`config.mk`:
```
export PLATFORM = asap7
export DESIGN_NAME = uart_tx_fifo
export DESIGN_NICKNAME = d
export VERILOG_FILES = /design/src/rtl/uart_tx_fifo.sv
export SDC_FILE = /design/constraint.sdc
export NUM_CORES = 1
export LEC_CHECK = 0
export BUFFER_PORTS_ARGS = -buffer_cell BUFx2_ASAP7_75t_R
export CORE_MARGIN = 1
export CORE_UTILIZATION = 31
export CORNER = BC
export CTS_BUF_LIST = BUFx8_ASAP7_75t_R
export DETAILED_ROUTE_END_ITERATION = 7
export HOLD_SLACK_MARGIN = 3.0
export SYNTH_ARGS = -nofsm -noshare
export SYNTH_HDL_FRONTEND = slang
export SYNTH_SLANG_ARGS = --single-unit
```
`constraint.sdc`:
```
# times in ps, capacitances in fF
create_clock -name clk -period 480 [get_ports clk]
set_input_delay 48 -clock clk [delete_from_list [all_inputs] [get_ports clk]]
set_output_delay 48 -clock clk [all_outputs]
set_load 5 [all_outputs]
```
`src/rtl/uart_tx_fifo.sv`:
```
// UART transmitter (8N1) fed from a byte FIFO with a valid/ready push port.
// Define UART_TX_PARITY_EN to append an even-parity bit (8E1 framing).
module uart_tx_fifo #(
    parameter int CLK_HZ     = 100000000,
    parameter int BAUD       = 9600,
    parameter int FIFO_DEPTH = 16,
    parameter int CW         = $clog2(FIFO_DEPTH) + 1
) (
    input  logic          clk,
    input  logic          reset,
    input  logic [7:0]    tx_data,
    input  logic          tx_valid,
    output logic          tx_ready,
    output logic          TX,
    output logic          busy,
    output logic [CW-1:0] fifo_count
);

    localparam int DIV   = CLK_HZ / BAUD;
    localparam int CNT_W = (DIV > 1) ? $clog2(DIV) : 1;
    localparam int AW    = (FIFO_DEPTH > 1) ? $clog2(FIFO_DEPTH) : 1;

    localparam logic [CNT_W-1:0] CNT_LAST = CNT_W'(DIV - 1);
    localparam logic [CW-1:0]    DEPTH_C  = CW'(FIFO_DEPTH);

    typedef enum logic [2:0] {
        IDLE   = 3'd0,
        START  = 3'd1,
        DATA   = 3'd2,
`ifdef UART_TX_PARITY_EN
        PARITY = 3'd4,
`endif
        STOP   = 3'd3
    } state_t;

    state_t           r_state;
    state_t           w_state_nxt;
    logic [CNT_W-1:0] r_cnt;
    logic [CNT_W-1:0] w_cnt_nxt;
    logic [2:0]       r_bit_idx;
    logic [2:0]       w_bit_idx_nxt;
    logic [7:0]       r_shift;
    logic [7:0]       w_shift_nxt;
    logic             r_tx;
    logic             w_tx_nxt;
`ifdef UART_TX_PARITY_EN
    logic             r_parity;
    logic             w_parity_nxt;
`endif

    logic [7:0]       r_mem [FIFO_DEPTH];
    logic [AW-1:0]    r_wr_ptr;
    logic [AW-1:0]    r_rd_ptr;
    logic [CW-1:0]    r_count;

    logic             w_push;
    logic             w_pop;
    logic             w_bit_end;
    logic [7:0]       w_head;

    assign tx_ready   = (r_count != DEPTH_C);
    assign w_push     = tx_valid && tx_ready;
    assign w_bit_end  = (r_cnt == CNT_LAST);
    assign w_head     = r_mem[r_rd_ptr];
    assign TX         = r_tx;
    assign busy       = (r_state != IDLE) || (r_count != '0);
    assign fifo_count = r_count;

    // Next-state logic; w_tx_nxt is the line level for the current state, registered one cycle later.
    always_comb begin
        w_state_nxt   = r_state;
        w_cnt_nxt     = r_cnt;
        w_bit_idx_nxt = r_bit_idx;
        w_shift_nxt   = r_shift;
        w_tx_nxt      = 1'b1;
        w_pop         = 1'b0;
`ifdef UART_TX_PARITY_EN
        w_parity_nxt  = r_parity;
`endif
        case (r_state)
            IDLE: begin
                if (r_count != '0) begin
                    w_pop         = 1'b1;
                    w_shift_nxt   = w_head;
`ifdef UART_TX_PARITY_EN
                    w_parity_nxt  = ^w_head;
`endif
                    w_cnt_nxt     = '0;
                    w_bit_idx_nxt = 3'd0;
                    w_state_nxt   = START;
                end
            end
            START: begin
                w_tx_nxt = 1'b0;
                if (w_bit_end) begin
                    w_cnt_nxt   = '0;
                    w_state_nxt = DATA;
                end else begin
                    w_cnt_nxt = r_cnt + CNT_W'(1);
                end
            end
            DATA: begin
                w_tx_nxt = r_shift[0];
                if (w_bit_end) begin
                    w_cnt_nxt     = '0;
                    w_shift_nxt   = {1'b0, r_shift[7:1]};
                    w_bit_idx_nxt = r_bit_idx + 3'd1;
                    if (r_bit_idx == 3'd7) begin
`ifdef UART_TX_PARITY_EN
                        w_state_nxt = PARITY;
`else
                        w_state_nxt = STOP;
`endif
                    end
                end else begin
                    w_cnt_nxt = r_cnt + CNT_W'(1);
                end
            end
`ifdef UART_TX_PARITY_EN
            PARITY: begin
                w_tx_nxt = r_parity;
                if (w_bit_end) begin
                    w_cnt_nxt   = '0;
                    w_state_nxt = STOP;
                end else begin
                    w_cnt_nxt = r_cnt + CNT_W'(1);
                end
            end
`endif
            STOP: begin
                w_tx_nxt = 1'b1;
                if (w_bit_end) begin
                    w_cnt_nxt   = '0;
                    w_state_nxt = IDLE;
                end else begin
                    w_cnt_nxt = r_cnt + CNT_W'(1);
                end
            end
            default: begin
                w_state_nxt = IDLE;
                w_cnt_nxt   = '0;
            end
        endcase
    end

    always_ff @(posedge clk) begin
        if (!reset) begin
            r_state   <= IDLE;
            r_cnt     <= '0;
            r_bit_idx <= 3'd0;
            r_tx      <= 1'b1;
            r_wr_ptr  <= '0;
            r_rd_ptr  <= '0;
            r_count   <= '0;
        end else begin
            r_state   <= w_state_nxt;
            r_cnt     <= w_cnt_nxt;
            r_bit_idx <= w_bit_idx_nxt;
            r_tx      <= w_tx_nxt;
            if (w_push) r_wr_ptr <= r_wr_ptr + AW'(1);
            if (w_pop)  r_rd_ptr <= r_rd_ptr + AW'(1);
            case ({w_push, w_pop})
                2'b10:   r_count <= r_count + CW'(1);
                2'b01:   r_count <= r_count - CW'(1);
                default: r_count <= r_count;
            endcase
        end
    end

    // Byte storage and shifter carry no reset; control state alone decides what is valid.
    always_ff @(posedge clk) begin
        if (w_push) r_mem[r_wr_ptr] <= tx_data;
        r_shift <= w_shift_nxt;
`ifdef UART_TX_PARITY_EN
        r_parity <= w_parity_nxt;
`endif
    end

endmodule
```
=== Yosys cells after proc, flatten, opt, wreduce, memory -nomap -nowiden ===
Memory sizes are Yosys's and may differ from the RTL's. A register that Yosys moved wholly into a read port is not among the register bits.
Cells that the tools add are included.

* Memories kept: 1
* Input port bits: 11
* Flip-flop bits (word level): 42
* Word-level logic and storage cells: 61
* Bits in writable memories: 128

{| class="wikitable"
|+ Memories
! memory !! words !! width !! rd ports !! clocked after Yosys merged registers in !! wr ports !! RTL line !! text
|-
| r_mem || 16 || 8 || 1 || 1 || 1 || 51 || <nowiki>logic [7:0] r_mem [FIFO_DEPTH];</nowiki>
|}

* Muxes and demuxes: 23
* Reduce and logical (&&, ||, !) cells: 10
* Eq/ne operators: 13
* Add/sub/neg operators: 6

{| class="wikitable"
|+ Operator list
! operator !! number
|-
| 14-bit 2-to-1 mux || 2
|-
| 14-bit one-hot mux with 2 select lines || 1
|-
| 3-bit 2-to-1 mux || 7
|-
| 8-bit 2-to-1 mux || 2
|-
| 8-bit one-hot mux with 2 select lines || 1
|-
| 14-bit by 1-bit adder with 14-bit output (second input constant) || 1
|-
| 14-bit equality test (second input constant) || 1
|-
| 3-bit one-hot mux with 4 select lines || 1
|-
| 2-bit != test (second input constant) || 5
|-
| 5-bit one-hot mux with 2 select lines || 1
|-
| 4-bit by 1-bit adder with 4-bit output (second input constant) || 2
|-
| 4-bit 2-to-1 mux || 2
|-
| 3-bit by 2-bit equality test with 1-bit output (second input constant) || 2
|-
| 3-bit one-hot mux with 2 select lines || 1
|-
| 5-bit by 1-bit adder with 5-bit output (second input constant) || 1
|-
| 5-bit != test (second input constant) || 1
|-
| 5-bit AND reduction || 1
|-
| 5-bit nonzero test || 1
|-
| 5-bit by 1-bit subtractor with 5-bit output (second input constant) || 1
|-
| 1-bit 2-to-1 mux || 4
|-
| 2-bit nonzero test || 2
|-
| 3-bit by 1-bit adder with 3-bit output (second input constant) || 1
|-
| 3-bit by 1-bit equality test with 1-bit output (second input constant) || 1
|-
| 3-bit equality test (second input constant) || 1
|-
| 9 further kinds || 9
|}

=== Depth between registers and ports, before layout ===
Gate-level depths: netlist (run 1).

* Word-level depth: 5
* Depth in mapped cells: 12
* Mapped depth without buffers: 11

=== Worst setup path after synthesis (run 1) ===
Ideal clock, no wire load.

* Kind: register -> register
* Start: register r_state[0]
* End: register r_count[3], in the netlist fifo_count[3]
* Path slack: 201.3 ps
* Period minus slack after synthesis: 278.7 ps
* Library setup time: 15.0 ps
* Arrival: 263.7 ps
* Stages on the path, launching flop included: 13
* Buffers on the path: 1
* Data required time: 465.0 ps
* Cell sequence: DFFHQNx1 -> BUFx2 -> NAND2x1 -> NOR2x1 -> AND2x2 -> FAx1 -> INVx1 -> FAx1 -> INVx1 -> AND3x1 -> AO21x1 -> XNOR2x2 -> AND2x2

* Cells in the longest elaborated chain, start to end: 4
* Elaborated cells on any way between the ends: 6
* Classes of those cells: eq/ne (2); mux (2); reduce/logical (2)

{| class="wikitable"
|+ Ends and longest elaborated chain
! what !! RTL line !! text
|-
| start, declared || 36 || <nowiki>state_t r_state;</nowiki>
|-
| start signal, assigned || 156 || <nowiki>r_state <= w_state_nxt;</nowiki>
|-
| 3-bit zero test * || 80 || <nowiki>case (r_state)</nowiki>
|-
| 1-bit 2-to-1 mux * || 80 ||
|-
| 2-bit by 1-bit equality test with 1-bit output or 2-bit equality test (tied branches) || 162 || <nowiki>case ({w_push, w_pop})</nowiki>
|-
| 5-bit one-hot mux with 2 select lines or 2-bit nonzero test (tied branches) || -- ||
|-
| end signal, assigned || 163 || <nowiki>2'b10: r_count <= r_count + CW'(1);</nowiki>
|-
| end signal, assigned || 164 || <nowiki>2'b01: r_count <= r_count - CW'(1);</nowiki>
|-
| end signal, assigned || 165 || <nowiki>default: r_count <= r_count;</nowiki>
|-
| end, declared || 54 || <nowiki>logic [CW-1:0] r_count;</nowiki>
|}

Every way passes the cells marked *; elsewhere a longest branch is shown, timed or not.
A chain may end at the register's enable or synchronous reset.

=== Final worst setup path (run 1) ===
Ends and elaborated chain as after synthesis.

==> summary.txt, run 1 <==
Placed design
  • Pre-CTS WS: 177.9 ps
  • IO buf count: 18
  • Routability Congestion: 0.5534
  • Cell Area, Placed: 115.5 µm²
  • Placed wire-length estimate after detailed placement: 1389 µm
  • Dpl cells: 979

Critical path
  • Startpoint type of the worst setup path: flip-flop
  • Critical path endpoint category: flip-flop
  • Reg-to-reg startpoint: r_state[0]
  • Worst setup path start: r_state[0]
  • Biggest fanout along the worst timing path: 8
  • Worst endpoint required time: 520 ps
  • Worst EP arrival: 343 ps
  • Crit path kind: reg2reg

Timing
  • Unrepaired setup endpoints after global routing: no
  • Worst-margin pin slew: 140.4 ps
  • Slew Viols, Final: 0
  • Total negative slack for setup checks: 0 ps
  • Portion of the clock cycle consumed by the worst path in the final layout: 62.95%
  • Final Hold Slack: 29.94 ps
  • Peak clock frequency supported by timing: 3309 MHz
  • Final worst path period need: 302.2 ps
  • Endpoints failing setup: 0
  • Max Clock Skew: 3.887 ps
  • Worst slew slack as a fraction of its limit: 56.13%
  • PnR worst setup slack: 177.8 ps
  • Final Hold Violating Endpoints: 0

Synth
  • Number of synthesized register bits: 173
  • Syn nets: 895
  • Number of unique standard cell types used by synthesis: 28
  • Post-synthesis cell area: 114.6 µm²
  • Gate count of the mapped netlist: 882
  • Sequential share of the synthesized area: 44.00%
  • Number of synthesis warnings: 1
  • Synth Area per Inst: 0.1300 µm²

Power
  • Leakage power: 73.33 nW
  • Final Total Pwr: 1.998 mW
  • Highest ir drop seen on vdd: 3.955 mV
  • Power Density: 16680 nW/µm²

Finish
  • Core utilization of the finished layout: 33.07%
  • Count of non-filler cells in the finished layout: 1011
  • Growth of design area from synthesis to finish: 4.514%
  • Diode insertion count for antenna repair: 0
  • Total non-filler cell area in the finished layout: 119.8 µm²
  • Fraction of final layout cells with drive strength greater than 1: 21.93%
  • Post-layout net count: 871

Clock network
  • Clock insertion delay at the later pin of the skew report: 50 ps
  • Root buffer cell: BUFx8
  • H-tree levels: 4
  • Number of buffers created by CTS: 17
  • Post-CTS setup repair buffer count: 0
  • Deepest clock path buffer count: 2
  • CTS tree: done
  • CTS-repair resized insts: 0
  • CTS Hold Buffers Added: 0
  • Clock Sinks: 173
  • Clock transition at path regs: 15 ps

Min path
  • Hold path start: tx_data[7]
  • Classification of the worst-slack hold path: in2reg

Drt
  • Number of vias after detailed routing: 7212
  • Via density per instance: 7.134
  • Total detailed-routing wirelength: 2165 µm
  • Starting DRT DRC Count: 218
  • Remaining number of nets flagged by the antenna check after routing: 0
  • Wirelength per Cell: 2.141 µm
  • DR DRC count: 0
  • Initial DRT Pass Iterations: 4

Floorplanning
  • Die area: 450.7 µm²
  • Die Span X: 21.23 µm
  • Num rows: 70
  • Die H: 21.23 µm
  • Core footprint: 362.3 µm²
  • Effective utilization at floorplan: 31.64%
  • Top-level I/O count: 19

GRT
  • Leftover overflow at the end of global routing: 0
  • Overall routing resource usage: 5.865%
  • Wire length of the first global-routing pass: 3403 µm
  • Maximum number of pins on one net before global-route repair: 73
  • Via count of the first global-routing pass: 6679

Run status
  • Outcome: completed

Job
  • Number of max-cap violations: 0
final timing paths:
path	endpoint	depth (start not counted)	slack (ps)
worst min register to register	r_shift[4]	1	35
worst max register to register	fifo_count[3]	11	178
worst max-delay path	fifo_count[3]	11	178
worst min-delay path	r_mem[14][7]	2	30
report_power, final:
group          leakage [nW]  internal, mW  total, mW  switching [mW]
Combinational          45.0         0.387      0.762           0.375
Clock                  3.60         0.186      0.401           0.215
Sequential             24.7         0.747      0.835          0.0881
Total                  73.3          1.32       2.00           0.678
flip-flops by register name, indices dropped and copies added, names as in the netlist, 2 cells and up, named ones only:
register,flops
r_cnt,14
fifo_count,5
r_mem,128
r_state,2
r_wr_ptr,4
r_rd_ptr,4
r_bit_idx,3
r_shift,8
synth_stat cells (all sizes together):
library cell	count	share of area [%]
AND4	9	0.80
XNOR2	9	1.3
OAI21	6	0.61
OAI22	8	1.0
NAND2	29	2.2
XOR2	2	0.28
OA211	20	2.0
AO221	8	1.0
AND2	80	6.1
AOI211	2	0.31
FA	2	0.36
AOI21	8	0.81
AND3	18	1.4
AO21	194	15
DFFHQN	173	44
OR2	8	0.61
OR3	23	1.8
OR5	3	0.31
NOR2	128	9.8
INV	41	1.6
OR4	8	0.71
BUF	63	4.1
AO22	19	2.2
OA21	17	1.5
AND5	4	0.41
logic make-up (layout without fill, tap and decap cells):
group                    count (synthesis)  after routing  synth area share [%]
adder cells (fa/ha/maj)                  2              2                0.3561
buffers and inverters                  104             93                 5.698
XOR/XNOR                                11             11                 1.539
flip-flops                             173            173                 44.00
AND/OR/NAND/NOR                        310            310                 24.11
AO/OA/AOI/OAI                          282            282                 24.29
layer usage:
metal	wire length [µm]	up-vias	global-route usage, %
M7	0	-	0
M6	0	0	0
M5	46	0	1.429
M4	115	30	1.579
M3	1028	245	11.41
M2	975	3993	14.16
M1	-	2944	-
worst max-delay path, stage by stage (launching register included):
cell      delay, ps
DFFHQNx1         56
NAND2x1          40
NOR2x1           32
AND2x2           30
FAx1             25
INVx1            14
FAx1             21
INVx1             9
AND3x1           12
AO21x1           17
XNOR2x2          21
AND2x2           14
cells in the final DEF (no fill, tap or decap), drive strengths merged, types with 3 or more instances in the layout:
master  Yosys  routed
OA21       17      17
OR5         3       3
OR3        23      23
AO22       19      19
BUF        63      38
OR4         8       8
AO221       8       8
DFFHQN    173     173
AO21      194     194
AND5        4       4
NOR2      128     128
AOI21       8       8
OR2         8       8
OAI21       6       6
AND3       18      18
INV        41      55
NAND2      29      29
OAI22       8       8
OA211      20      20
AND2       80      80
XNOR2       9       9
AND4        9       9
final cells by class:
cell class	count	area [µm²]
sequential	173	50.46
tap	140	4.082
clock inverter	14	1.181
inverter	41	1.793
clock buffer	18	3.149
multi-input combinational	605	57.66
timing repair buffer	20	1.487
fill	1675	242.5
Power figures use the tool's default switching activity.
==> inputs of run 2 (changes only) <==
Clock period 480 ps to 280 ps, I/O delays scaled along.
==> run 2 against run 1 <==
Clock power rose by 72%. Flip-flop and latch count did not move. Total power rose by 74%. Fmax rose by 15%. Cell count rose by 2.0%. Clock-buffer cell count did not move. Critical endpoint unchanged. Global-route usage barely moved. Die area did not move. Worst hold slack got worse by 19 ps. Utilization rose by 0.64 points. Largest power group unchanged.
==> summary.txt, run 2 (synthesized netlist as in run 1, its figures left out) <==
Timing
  • Unrepaired setup endpoints after global routing: no
  • Max Clock Skew: 3.733 ps
  • Total negative slack for setup checks: 0 ps
  • Slew Viols, Final: 0
  • Worst slew slack as a fraction of its limit: 67.23%
  • Endpoints failing setup: 0
  • Peak clock frequency supported by timing: 3793 MHz
  • Portion of the clock cycle consumed by the worst path in the final layout: 94.16%
  • Final worst path period need: 263.6 ps
  • Worst-margin pin slew: 104.9 ps
  • Final Hold Violating Endpoints: 0

GRT
  • Wire length of the first global-routing pass: 3408 µm
  • Via count of the first global-routing pass: 6732
  • Leftover overflow at the end of global routing: 0
  • Overall routing resource usage: 5.871%
  • Maximum number of pins on one net before global-route repair: 57

Floorplanning
  • Num rows: 70
  • Top-level I/O count: 19
  • Die area: 450.7 µm²
  • Effective utilization at floorplan: 31.64%
  • Die Span X: 21.23 µm
  • Die H: 21.23 µm
  • Core footprint: 362.3 µm²

Clock network
  • CTS Hold Buffers Added: 0
  • Deepest clock path buffer count: 2
  • CTS tree: done
  • Clock insertion delay at the later pin of the skew report: 50 ps
  • Post-CTS setup repair buffer count: 0
  • Clock transition at path regs: 15 ps
  • Number of buffers created by CTS: 17
  • H-tree levels: 4
  • Clock Sinks: 173
  • CTS-repair resized insts: 0
  • Root buffer cell: BUFx8

Critical path
  • Cell depth of the worst flop-to-flop path: 11
  • Cell at the slowest stage of the critical path: DFFHQNx1
  • FF-to-FF End: fifo_count[3]
  • Critical Path Max Stage Delay: 47 ps
  • Worst endpoint required time: 323 ps
  • Worst setup path start: fifo_count[1]
  • Startpoint type of the worst setup path: flip-flop
  • Worst EP arrival: 307 ps
  • Cell Chain, Critical Path: AND5x1 > NOR2x1 > AND2x2 > FAx1 > INVx1 > FAx1 > INVx1 > AND3x1 > AO21x1 > XNOR2x2 > AND2x2
  • Reg-to-reg startpoint: fifo_count[1]
  • Biggest fanout along the worst timing path: 4
  • R2R Setup Slk: 16 ps
  • Critical path endpoint category: flip-flop
  • Crit path kind: reg2reg

Power
  • Highest ir drop seen on vdd: 5.901 mV
  • Portion of total power attributed to the clock network: 19.8%
  • Cell Int Power: 2.302 mW
  • Switching power of the nets: 1.177 mW
  • Leakage power: 75.42 nW
  • Comb power frac: 39.0%
  • Sequential share of power: 41.2%
  • Share of total power consumed by net switching: 33.83%
  • Power Density: 28490 nW/µm²

Drt
  • DR DRC count: 0
  • Remaining number of nets flagged by the antenna check after routing: 0
  • Initial DRT Pass Iterations: 4
  • Starting DRT DRC Count: 144
  • Number of vias after detailed routing: 7323
  • Wirelength per Cell: 2.089 µm
  • Via density per instance: 7.103
  • Total detailed-routing wirelength: 2154 µm

Min path
  • Classification of the worst-slack hold path: in2reg
  • Worst-case hold path end point: r_mem[2][7]
  • Hold path start: tx_data[7]
  • Hold-critical path depth: 2

Run status
  • Outcome: completed

Finish
  • Registers with the most flip-flops: r_mem (128), r_cnt (14), r_shift (8)
  • Most common cell after layout, fill and taps aside: AO21x1
  • Growth of design area from synthesis to finish: 6.537%
  • Count of non-filler cells in the finished layout: 1031
  • Layout fillers: 1651
  • Max reg flops: 128
  • Commonest non-fill, non-tap cells in the layout: AO21x1, DFFHQNx1, NOR2x1
  • Post-layout net count: 891
  • Fraction of final layout cells with drive strength greater than 1: 23.57%
  • Most flop-heavy register: r_mem
  • Diode insertion count for antenna repair: 0

Placed design
  • Dpl cells: 999
  • Placed wire-length estimate after detailed placement: 1421 µm
  • Routability Congestion: 0.5433
  • IO buf count: 18

Job
  • Number of max-cap violations: 0
run 2: critical path, delay by kind of cell, from the launching register on:
kind,cells,cell delay [ps]
compound gates,1,17
simple gates,5,100
flops,1,47
fa+ha+maj,2,48
xor+xnor,1,21
buf+inv,2,23
run 2: stage by stage:
step / worst slack, ps / hold WS (ps) / instance area, µm² / total power [mW] / utilization, %
2_1_floorplan: 1.259 / 31.58 / 114.6 / 2.648 / -
3_3_place_gp: 20.14 / 35.11 / 117.4 / 2.826 / 32.41
3_5_place_dp: 14.39 / 35.52 / 117.4 / 2.827 / 32.41
4_1_cts: 18.42 / 9.535 / 122.1 / 3.498 / 33.71
5_1_grt: 10.16 / 11.03 / 122.1 / 3.590 / 33.71
6_report: 16.36 / 10.82 / 122.1 / 3.480 / 33.71
run 2: power by group through the flow:
stage / Clock (mW) / Sequential (mW) / Combinational [mW]
final: 0.688 / 1.43 / 1.36
after global routing: 0.724 / 1.45 / 1.42
after CTS: 0.699 / 1.44 / 1.36
after detailed placement: 0 / 1.47 / 1.36
after global placement: 0 / 1.47 / 1.36
after floorplan: 0 / 1.44 / 1.21
run 2: layout make-up:
class | instances | area (µm²) | area share [%]
Multi-Input combinational cell | 605 | 57.66 | 47.21
Sequential cell | 173 | 50.46 | 41.32
Tap cell | 140 | 4.082 | 3.342
Timing Repair Buffer | 40 | 3.412 | 2.793
Clock buffer | 18 | 3.149 | 2.578
Inverter | 41 | 1.793 | 1.468
Clock inverter | 14 | 1.575 | 1.289
run 2: how the worst max path moves through the flow:
stage | depth (start not counted) | endpoint
floorplan | 12 | fifo_count[3]
global placement | 11 | fifo_count[3]
detailed placement | 11 | fifo_count[3]
CTS | 11 | fifo_count[3]
global route | 11 | fifo_count[3]
finish | 11 | fifo_count[3]
run 2: per-layer routing:
layer  global-route usage [%]  up-vias  routed length, µm
M7                          0        -                  0
M6                          0        0                  0
M5                      1.357        0                 38
M4                      1.373       37                107
M3                      11.55      231               1039
M2                      14.28     4071                970
M1                          -     2984                  -
==> inputs of run 3 (changes only) <==
Settings changed: SETUP_SLACK_MARGIN set to 30.0.
==> run 3 against run 2 <==
Critical path depth unchanged. Routed wire length down 0.56%. Total power up 0.36%. Flip-flop and latch count unchanged. Clock power down 3.8%. Worst hold slack better by 2.0 ps. Fmax up 6.1%. Sequential power about the same. Critical path type unchanged. Critical endpoint unchanged. Largest cell class unchanged. Largest power group unchanged.
==> summary.txt, run 3 (synthesized netlist as in run 1, its figures left out) <==
Finish
  • Layout fillers: 1677
  • Diode insertion count for antenna repair: 0
  • Max reg flops: 128
  • Most common cell after layout, fill and taps aside: AO21x1
  • Most flop-heavy register: r_mem
  • Fraction of final layout cells with drive strength greater than 1: 24.92%
  • Post-layout net count: 897
  • Growth of design area from synthesis to finish: 6.982%
  • Commonest non-fill, non-tap cells in the layout: AO21x1, DFFHQNx1, NOR2x1
  • Registers with the most flip-flops: r_mem (128), r_cnt (14), r_shift (8)
  • Total area of multi-input combinational cells: 58.06 µm²
  • FF/Latch Area: 50.49 µm²

Floorplanning
  • Die H: 21.23 µm
  • Num rows: 70
  • Die Span X: 21.23 µm
  • Core footprint: 362.3 µm²
  • Top-level I/O count: 19
  • Effective utilization at floorplan: 31.64%
  • Die area: 450.7 µm²

Min path
  • Classification of the worst-slack hold path: in2reg
  • Hold path start: reset

Run status
  • Outcome: completed

Power
  • Leakage power: 76.17 nW
  • Power Density: 28470 nW/µm²
  • Highest ir drop seen on vdd: 6.778 mV
  • Final Total Pwr: 3.492 mW

Critical path
  • Critical path endpoint category: flip-flop
  • Reg-to-reg startpoint: fifo_count[2]
  • Biggest fanout along the worst timing path: 4
  • Critical Path Max Stage Delay: 47 ps
  • Cell Chain, Critical Path: AND4x2 > AO21x2 > AND2x4 > FAx1 > INVx1 > FAx1 > INVx1 > AND3x1 > AO21x1 > XNOR2x2 > AND2x2
  • Cell at the slowest stage of the critical path: DFFHQNx2
  • Worst EP arrival: 292 ps
  • Startpoint type of the worst setup path: flip-flop
  • Worst endpoint required time: 324 ps
  • Crit path kind: reg2reg
  • Worst setup path start: fifo_count[2]

Drt
  • Remaining number of nets flagged by the antenna check after routing: 0
  • Total detailed-routing wirelength: 2142 µm
  • Via density per instance: 7.039
  • Initial DRT Pass Iterations: 3
  • DR DRC count: 0
  • Wirelength per Cell: 2.070 µm
  • Starting DRT DRC Count: 132
  • Number of vias after detailed routing: 7285

Clock network
  • Deepest clock path buffer count: 2
  • Root buffer cell: BUFx8
  • Clock insertion delay at the later pin of the skew report: 50 ps
  • Clock transition at path regs: 13 ps
  • Clock Sinks: 173
  • H-tree levels: 4
  • Number of buffers created by CTS: 17
  • CTS tree: done

Timing
  • Unrepaired setup endpoints after global routing: yes
  • Max Clock Skew: 4.393 ps
  • Final Hold Violating Endpoints: 0
  • Total negative slack for setup checks: 0 ps
  • Portion of the clock cycle consumed by the worst path in the final layout: 88.71%
  • Final worst path period need: 248.4 ps
  • Endpoints failing setup: 0
  • Worst slew slack as a fraction of its limit: 66.09%
  • Worst-margin pin slew: 108.5 ps
  • Final Hold Slack: 12.81 ps
  • Peak clock frequency supported by timing: 4026 MHz
  • Slew Viols, Final: 0

GRT
  • Wire length of the first global-routing pass: 3380 µm
  • Leftover overflow at the end of global routing: 0
  • Maximum number of pins on one net before global-route repair: 73
  • Overall routing resource usage: 5.811%
  • Via count of the first global-routing pass: 6676

Job
  • Number of max-cap violations: 0

Placed design
  • IO buf count: 18
  • Placed wire-length estimate after detailed placement: 1428 µm
  • Routability Congestion: 0.5290
-- run 3: cell count changes in the layout (fill, tap and decap cells not counted), sizes merged --
cell | previous run | this run
CKINVDC | 2 | 1
INV | 53 | 52
BUF | 58 | 64
-- run 3: cell type report --
| type | instances | share of cell area (%) |
|---|---|---|
| tap | 140 | 3.329 |
| inverter | 41 | 1.474 |
| multi-input combinational | 605 | 47.34 |
| clock buffer | 18 | 2.568 |
| sequential | 173 | 41.17 |
| clock inverter | 12 | 0.9154 |
| timing repair buffer | 46 | 3.210 |
-- run 3: per-layer routing --
layer / GRT usage [%] / routed length, µm
M7: 0 / 0
M6: 0 / 0
M5: 1.286 / 35
M4: 1.373 / 85
M3: 11.74 / 1053
M2: 13.80 / 968
-- run 3: final timing paths --
check | to | cells after the start | slack, ps
hold / removal | TX | 2 | 13
setup reg to reg | fifo_count[3] | 11 | 32
hold reg to reg | r_shift[4] | 1 | 36
setup / recovery | fifo_count[3] | 11 | 32
-- run 3: what timing repair did --
item                       in CTS  in global routing
gates resized for setup         0                  2
hold buffers                    0                  0
pin swaps                       2                  3
setup endpoints to repair       1                  4
setup buffers                   5                  3
-- run 3: critical path: cells and delay by family, from the launching register on --
family,cells,cell delay (ps)
compound gates,2,32
xor+xnor,1,24
fa+ha+maj,2,36
buf+inv,2,25
flops,1,47
simple gates,4,79
-- run 3: per-stage QoR --
step	worst slack [ps]	cell area [µm²]	util, %	instances
after CTS	30.35	122.4	33.77	1032
final	31.61	122.6	33.85	1035
after detailed placement	16.44	117.6	32.47	997
after floorplan	26.70	115.1	-	882
after global routing	24.75	122.6	33.85	1035
after global placement	18.96	117.6	32.47	997
-- run 3: where the power goes --
group	switching, mW	internal [mW]	total [mW]
Sequential	0.144	1.28	1.43
Combinational	0.674	0.729	1.40
Clock	0.350	0.312	0.662
Total	1.17	2.32	3.49
